--- src/rtl/pending_request_scheduler_priority_encoder.sv ---
// Lowest-set-bit priority encoder: bit 0 has the highest priority.
// Purely combinational. o_valid is low and o_out is zero when no input bit is set.
module priority_encoder #(
  parameter int IW = 4
) (
  input  logic [IW-1:0]         i_in,
  output logic [$clog2(IW)-1:0] o_out,
  output logic                  o_valid
);

  localparam int IDXW = $clog2(IW);

  // Scan from the top bit down, so the lowest set bit is the last one written and wins.
  always_comb begin
    o_out   = '0;
    o_valid = 1'b0;
    for (int i = IW - 1; i >= 0; i--) begin
      if (i_in[i]) begin
        o_out   = IDXW'(i);
        o_valid = 1'b1;
      end
    end
  end

endmodule

--- src/rtl/pending_request_scheduler.sv ---
// Sticky request collector: latches one-cycle request pulses and issues each one once.
// Issue order is lowest index first, through a registered valid/ready output stage.
module pending_request_scheduler #(
  parameter int IW = 4
) (
  input  logic                  i_clock,
  input  logic                  i_aresetn,
  input  logic                  i_flush,
  input  logic [IW-1:0]         i_req,
  output logic [$clog2(IW)-1:0] o_idx,
  output logic                  o_valid,
  input  logic                  i_ready,
  output logic [IW-1:0]         o_pending,
  output logic                  o_busy
);

  localparam int IDXW = $clog2(IW);

  logic [IW-1:0]   pending_q, pending_d;
  logic [IW-1:0]   issueMask;
  logic [IDXW-1:0] idx_q, idx_d;
  logic [IDXW-1:0] selIdx;
  logic            valid_q, valid_d;
  logic            selValid;
  logic            load;

  priority_encoder #(
    .IW (IW)
  ) u_prio (
    .i_in    (pending_q),
    .o_out   (selIdx),
    .o_valid (selValid)
  );

  // The output stage can take a new index when it is empty or is being drained in this cycle.
  assign load      = selValid && (!valid_q || i_ready);
  assign issueMask = load ? (IW'(1) << selIdx) : '0;

  // Flush overrides everything, including requests that arrive in the same cycle.
  always_comb begin
    pending_d = (pending_q & ~issueMask) | i_req;
    valid_d   = valid_q;
    idx_d     = idx_q;
    if (i_flush) begin
      pending_d = '0;
      valid_d   = 1'b0;
    end else if (load) begin
      valid_d = 1'b1;
      idx_d   = selIdx;
    end else if (valid_q && i_ready) begin
      valid_d = 1'b0;
    end
  end

  always_ff @(posedge i_clock or negedge i_aresetn) begin
    if (!i_aresetn) begin
      pending_q <= '0;
      valid_q   <= 1'b0;
      idx_q     <= '0;
    end else begin
      pending_q <= pending_d;
      valid_q   <= valid_d;
      idx_q     <= idx_d;
    end
  end

  assign o_idx     = idx_q;
  assign o_valid   = valid_q;
  assign o_pending = pending_q;
  assign o_busy    = valid_q || (|pending_q);

endmodule
--- config.mk ---
export PLATFORM = ihp-sg13g2
export DESIGN_NAME = pending_request_scheduler
export DESIGN_NICKNAME = d
export VERILOG_FILES = /design/src/rtl/pending_request_scheduler_priority_encoder.sv /design/src/rtl/pending_request_scheduler.sv
export SDC_FILE = /design/constraint.sdc
export NUM_CORES = 1
export LEC_CHECK = 0
export BUFFER_PORTS_ARGS = -buffer_cell sg13g2_buf_2
export CAP_MARGIN = 15
export CORE_AREA = 17 17 80 83
export DETAILED_ROUTE_END_ITERATION = 8
export DIE_AREA = 0 0 97 100
export MAX_ROUTING_LAYER = Metal4
export PLACE_DENSITY = 0.31
export SYNTH_ARGS = -nofsm -noshare
export SYNTH_HDL_FRONTEND = slang
export SYNTH_HIERARCHICAL = 1
export SYNTH_SLANG_ARGS = --single-unit
--- constraint.sdc ---
create_clock -name i_clock -period 2.5 [get_ports i_clock]
set_input_delay 0.5 -clock i_clock [delete_from_list [all_inputs] [get_ports i_clock]]
set_output_delay 0.5 -clock i_clock [all_outputs]
set_load 0.005 [all_outputs]
Word-level counts from Yosys, hierarchy flattened
Cells that the tools add are included.
{"block": "word_totals", "elab_cells": 29, "ff_bits": 7, "in_bits": 8, "out_inout_bits": 8}
{"block": "classes", "n_shift": 1, "n_bitwise": 4, "n_reduce_logical": 8, "muxes": 13}
{"operator": "$mux 2", "count": 4}
{"operator": "$mux 4", "count": 2}
{"operator": "$mux 1", "count": 7}
{"operator": "$and 4x4->4", "count": 1}
{"operator": "$not 4->4", "count": 1}
{"operator": "$or 4x4->4", "count": 1}
{"operator": "$reduce_or 4->1", "count": 1}
{"operator": "$shl 1x2->4 const A", "count": 1}
{"operator": "$reduce_bool 3->1", "count": 1}
{"operator": "$logic_and 1x1->1", "count": 2}
{"operator": "$logic_or 1x1->1", "count": 2}
{"operator": "$reduce_and 2->1", "count": 1}
{"operator": "$logic_not 1->1", "count": 1}
{"operator": "$not 1->1", "count": 1}

Longest topological paths before layout
Gate-level depths: netlist (run 1).
{"block": "depth", "word_depth": 10, "ltp_mapped": 5, "mapped_depth_nobuf": 5}

By module
Netlist (run 1), hierarchy kept.
{"mod": "pending_request_scheduler", "seq_area_each_um2": 342.9, "n_inst": 1, "area_each_um2": 580.6, "cells_each": 31}
{"mod": "priority_encoder", "seq_area_each_um2": 0.0, "n_inst": 1, "area_each_um2": 61.7, "cells_each": 6}

Least setup slack after synthesis (run 1)
Ideal clock, no wire load.
{"block": "synth_path", "path_kind": "input port to flip-flop", "from": "input port i_ready", "to": "register idx_q[1], in the netlist o_idx[1]", "required_ps": 2378, "setup_slack_ps": 1529, "n_path_buf": 0, "path_stages": 3, "setup_time_ps": 122, "arrival_ps": 849, "cell_sequence": "nor2b_2 -> nand3b_1 -> mux2_1"}
{"block": "synth_via", "elab_chain_cells": 3}
{"item": "from (decl)", "line_no": "pending_request_scheduler.sv:12", "source": "input logic i_ready,"}
{"item": "$logic_or 1x1->1", "line_no": "pending_request_scheduler.sv:36", "source": "assign load = selValid && (!valid_q || i_ready);"}
{"item": "$logic_and 1x1->1", "line_no": "pending_request_scheduler.sv:36"}
{"item": "$reduce_and 2->1 (no source line)"}
{"item": "to (signal assigned)", "line_no": "pending_request_scheduler.sv:63", "source": "idx_q <= idx_d;"}
{"item": "to (decl)", "line_no": "pending_request_scheduler.sv:21", "source": "logic [IDXW-1:0] idx_q, idx_d;"}
No other way between the ends.
A chain may end at the register's enable or synchronous reset.

Worst setup path after layout (run 1)
{"block": "layout_path", "from": "register pending_q[0], in the netlist o_pending[0]", "to": "output port o_busy"}
{"block": "layout_via", "elab_chain_cells": 2}
{"item": "from (decl)", "line_no": "pending_request_scheduler.sv:19", "source": "logic [IW-1:0] pending_q, pending_d;"}
{"item": "from (signal assigned)", "line_no": "pending_request_scheduler.sv:61", "source": "pending_q <= pending_d;"}
{"item": "$reduce_or 4->1", "line_no": "pending_request_scheduler.sv:70", "source": "assign o_busy = valid_q || (|pending_q);"}
{"item": "$logic_or 1x1->1", "line_no": "pending_request_scheduler.sv:70"}
{"item": "to (decl)", "line_no": "pending_request_scheduler.sv:14", "source": "output logic o_busy"}
No other way between the ends.

==> impl_metrics.tcl, run 1 <==
set metrics [dict create \
    rsz0062_at_grt "no" \
    finalWirelength_um 1500 \
    core_area_um2 3770 \
    viasPerCell 5.84 \
    critical_path.cell_chain "nor4_1 -> nand2b_1 -> buf_2" \
    start_util_pct 17.0 \
    max_stage_delay_ns 0.24 \
    vias 327 \
    p_sw_uw 56.5 \
    synthMostInstantiatedCell "dfrbpq_1" \
    finalPower_uw 277 \
    worst_pin_slew_ns 0.247 \
    first_pass_iters 3 \
    fmax_ghz 0.805 \
    netlist_area_um2 642 \
    relSlewSlack_pct 90.1 \
    cp_data_required_time_ns 2.00 \
    cts.clk_slew.worst_paths_ns 0.05 \
    ios 16 \
    powerDensity_nw_per_um2 341 \
    min_path_type "reg2reg" \
    num_rows 16 \
    grt_usage_pct 3.54 \
    worstSetupStartpointType "flip-flop" \
    cts_buffers 3 \
    arrival_ns 0.74 \
    taps 0 \
    fillers 277 \
    power.leakage_nw 187 \
    die_x_um 97 \
    drv_fanout 0 \
    endpoint_kind "primary output" \
    fin_skew_ns 0.00576 \
    finalSetupViolCount 0 \
    clock_latency_ns 0.16 \
    switching_share_pct 20.4 \
    postCtsSetupBuffers 0 \
    min_period_over_period_pct 49.7 \
    cp_top_family "simple AND/OR/NAND/NOR gates" \
    syn-num-nets 45 \
    diodes 0 \
    p_int_uw 220 \
    status "finished, final reports clean" \
    synth.area.top_cells "dfrbpq_1, nor4_1, nor2_1, mux2_1, o21ai_1" \
    peakVddDrop_mv 1.06 \
    portBuffers 15 \
    place.gp.congestion 0.597 \
    ys_seq_elements 7 \
    root_buffer "buf_2" \
    drive_above_1_share_pct 39.3 \
    final_nets 65 \
    grt_pass1_wl_um 2390 \
    wl_per_cell_um 26.7 \
    avgSynthCellArea_um2 17.4 \
    maxCapViolCount 0 \
    tns_ns 0 \
    synth_top_cell_by_area "dfrbpq_1" \
    cts_tree "done" \
    ctsHoldBuffers 0 \
    seq_area_frac_synth_pct 53.4 \
    ys_top_cells_by_count "dfrbpq_1, nor2_1, nor4_1" \
    crit_slowest_cell "dfrbpq_1" \
    synth_warnings 4 \
    ys.flop_type "dfrbpq_1" \
    cp_num_buf_inv 1 \
    ant_nets 0 \
    grt_pass1_vias 386 \
    die-area_um2 9700 \
    overflow 0 \
    hpwl_um 1180 \
    netlist-cell-type-count 14 \
    crit_type "reg2out" \
    final_util_pct 21.5 \
    hold_violations 0 \
    clockPowerShare_pct 19.0 \
    seq_power_share_pct 64.3 \
    holdWs_ns 0.327 \
    drtIter0Drc 19 \
    htree_levels 1 \
    drv_slew 0 \
    cts_sinks 7 \
    cts_resized 0 \
    grt_max_degree 8 \
    synth.top_cell.area_share_pct 53.4 \
    drc 0 \
    die_h_um 100 \
    clock_path_buffers 2 \
    antenna_found_initial 0 \
    timing.critical_path.fanout_max 6 \
    combPwrFrac_pct 16.6 \
    min_period_ns 1.24 \
    synth_cells 37 \
    area_delta_synth_final_pct 26.3 \
]
## registers in the layout (all words and copies together) (netlist names)
register	count
o_pending	4
o_valid	1
o_idx	2
## metal layers
metal / routed length (um) / vias to the layer above / GRT usage (%)
Metal4: 18 / 0 / 0
Metal2: 692 / 150 / 5.75
Metal3: 787 / 2 / 4.48
Metal5: 0 / - / -
Metal1: - / 175 / -
## cell type report
class / instances / area (um^2) / area share, %
repair buffers: 15 / 136 / 16.8
flip-flops and latches: 7 / 343 / 42.3
clock inverters: 1 / 5.44 / 0.671
clock buffers: 3 / 27.2 / 3.36
multi-input cells: 27 / 278 / 34.2
inverters: 3 / 21.8 / 2.68
## power groups by stage
stage / registers (mW) / logic [mW] / clock network (mW)
after detailed placement: 0.180 / 0.0472 / 0
after global routing: 0.180 / 0.0532 / 0.0594
final: 0.178 / 0.0461 / 0.0526
after global placement: 0.180 / 0.0482 / 0
after CTS: 0.178 / 0.0475 / 0.0534
after floorplan: 0.179 / 0.0235 / 0
## placed cells by master (no fill, tap or decap)
master	count
nor2_1	6
nand3b_1	2
inv_4	1
nor2_2	1
buf_2	18
nor3_1	1
inv_1	3
mux2_1	2
nor4_1	5
dfrbpq_1	7
nand2b_1	3
nor2b_2	1
a21oi_2	1
o21ai_1	4
nand2_1	1
## worst register-to-register path, stage delays in order (launching register included)
cell      delay [ns]
dfrbpq_1        0.23
nor2_2          0.06
nor3_1          0.21
inv_1           0.10
nor4_1          0.17
nor2_1          0.06
## worst paths after layout
kind                         startpoint           end  slack, ns  cells past startpoint
max                        o_pending[0]        o_busy       1.26                      3
min                            o_idx[0]      o_idx[0]       0.33                      1
max reg2reg                o_pending[3]  o_pending[3]       1.55                      5
min reg2reg                    o_idx[0]      o_idx[0]       0.33                      1
max in group asynchronous     i_aresetn  o_pending[3]       1.88                      1
min in group asynchronous     i_aresetn  o_pending[0]       0.59                      1
## metrics by stage
step / std cells / instance area, um^2 / setup slack [ns]
floorplan: 37 / 642 / 1.53
global route: 56 / 811 / 1.14
detailed placement: 52 / 778 / 1.41
global placement: 52 / 778 / 1.41
CTS: 56 / 811 / 1.25
finish: 56 / 811 / 1.26
## cell families (layout without fill, tap and decap cells)
group                  after synthesis  in the layout  share of synthesized area, %
buffers and inverters                3             22                          3.39
AOI/OAI and AO/OA                    5              5                          7.91
muxes                                2              2                          5.65
DFF                                  7              7                          53.4
and+or+nand+nor                     20             20                          29.7
(Power assumes the default switching activity.)
==> inputs of run 2 (changes only) <==
==> constraint.sdc (replaced) <==
create_clock -name i_clock -period 1.3 [get_ports i_clock]
set_input_delay 0.26 -clock i_clock [delete_from_list [all_inputs] [get_ports i_clock]]
set_output_delay 0.26 -clock i_clock [all_outputs]
set_load 0.005 [all_outputs]
==> run 2 against run 1 <==
  * Worst setup slack lost 0.95 ns
  * Clock skew shrank 0.0035 ns
  * Sequential share of layout area shrank 0.37 points
  * Global-route usage grew 0.094 points
  * Clock power grew 88%
  * First-iteration DRC count grew 42%
  * Hold slack lost 0.083 ns
  * Critical endpoint unchanged
  * Largest cell class unchanged
  * Largest power group unchanged
  * Highest routed layer unchanged
==> impl_metrics.tcl, run 2 (synthesized netlist as in run 1, its figures left out) <==
set metrics [dict create \
    status "finished, final reports clean" \
    final_nets 66 \
    wl_per_cell_um 27.4 \
    layout_common_cells "buf_2, dfrbpq_1, nor2_1" \
    path_depth 3 \
    place_area_um2 786 \
    routedLengthmetal2_um 727 \
    max_stage_delay_ns 0.24 \
    peakVddDrop_mv 1.64 \
    htree_levels 1 \
    arrival_ns 0.74 \
    die_h_um 100 \
    antenna_found_initial 0 \
    fillers 282 \
    first_pass_iters 3 \
    timing.critical_path.fanout_max 6 \
    drv_fanout 0 \
    drive_above_1_share_pct 38.6 \
    cp_top_family "simple AND/OR/NAND/NOR gates" \
    cp_data_required_time_ns 1.04 \
    cts_resized 0 \
    clock_latency_ns 0.15 \
    postCtsSetupBuffers 0 \
    ctsHoldBuffers 0 \
    overflow 0 \
    drtIter0Drc 27 \
    cts_sinks 7 \
    powerDensity_nw_per_um2 651 \
    min_period_over_period_pct 76.7 \
    tns_ns 0 \
    drc 0 \
    finalNonFillerCells 57 \
    start_util_pct 17.0 \
    dp_cells 53 \
    min_path_type "in2reg" \
    final_util_pct 21.7 \
    hold_depth 2 \
    diodes 0 \
    crit_slowest_cell "dfrbpq_1" \
    die_x_um 97 \
    finalSetupViolCount 0 \
    final_common_cell "buf_2" \
    endpoint_kind "primary output" \
    cts.clk_slew.worst_paths_ns 0.05 \
    wl_metal4_um 22 \
    fin_skew_ns 0.00228 \
    wl_metal3_um 808 \
    ios 16 \
    die-area_um2 9700 \
    cp_num_buf_inv 1 \
    ff2ff_setup_slack_ns 0.44 \
    portBuffers 15 \
    hold_violations 0 \
    area_delta_synth_final_pct 27.4 \
    worstSetupStartpointType "flip-flop" \
    largest_register_ffs 4 \
    maxCapViolCount 0 \
    cts_tree "done" \
    grt_usage_pct 3.63 \
    min_period_ns 0.997 \
    hpwl_um 1250 \
    relSlewSlack_pct 94.0 \
    crit_type "reg2out" \
    grt_pass1_vias 344 \
    viasPerCell 5.61 \
    grt_pass1_wl_um 2410 \
    root_buffer "buf_2" \
    place.gp.congestion 0.607 \
    fmax_ghz 1.00 \
    num_rows 16 \
    finalPower_uw 533 \
    grt_max_degree 8 \
    finalWirelength_um 1560 \
    critical_path.cell_chain "nor4_1 -> nand2b_1 -> buf_2" \
    taps 0 \
    core_area_um2 3770 \
    clock_path_buffers 2 \
    rsz0062_at_grt "no" \
    power.leakage_nw 185 \
    cts_buffers 3 \
    r2r_cells 5 \
    vias 320 \
    ant_nets 0 \
    worst_pin_slew_ns 0.151 \
    drv_slew 0 \
    finalInstanceArea_um2 818 \
]
## run 2: cell count changes in the layout (fill, tap and decap cells not counted), sizes merged
cell,change
buf,+1
## run 2: layout make-up
class / instances / area, um^2 / area share [%]
flip-flops and latches: 7 / 343 / 41.9
inverters: 3 / 21.8 / 2.66
multi-input cells: 27 / 278 / 33.9
clock inverters: 1 / 5.44 / 0.665
clock buffers: 3 / 27.2 / 3.33
repair buffers: 16 / 143 / 17.5
## run 2: report_power, final
| part | internal, mW | switching (mW) | total [mW] |
|---|---|---|---|
| Sequential | 0.327 | 0.0166 | 0.343 |
| Clock | 0.0479 | 0.0511 | 0.0991 |
| Combinational | 0.0497 | 0.0409 | 0.0906 |
## run 2: final timing paths
| path | from | end |
|---|---|---|
| max | o_pending[0] | o_busy |
| min | i_flush | o_valid |
| max reg2reg | o_pending[3] | o_pending[3] |
| min reg2reg | o_idx[0] | o_idx[0] |
| max in group asynchronous | i_aresetn | o_pending[2] |
| min in group asynchronous | i_aresetn | o_pending[1] |
## run 2: stage by stage
step | hold WS, ns | setup slack (ns)
after floorplan | 0.307 | 0.479
after global placement | 0.314 | 0.418
after detailed placement | 0.313 | 0.441
after CTS | 0.236 | 0.278
after global routing | 0.230 | 0.160
final | 0.244 | 0.303
## run 2: metal layers
metal   share of wire [%]  up-vias  GRT usage (%)
Metal5                  0        -              -
Metal4                1.4        0              0
Metal3                 52        7           4.44
Metal2                 47      137           6.13
Metal1                  -      176              -
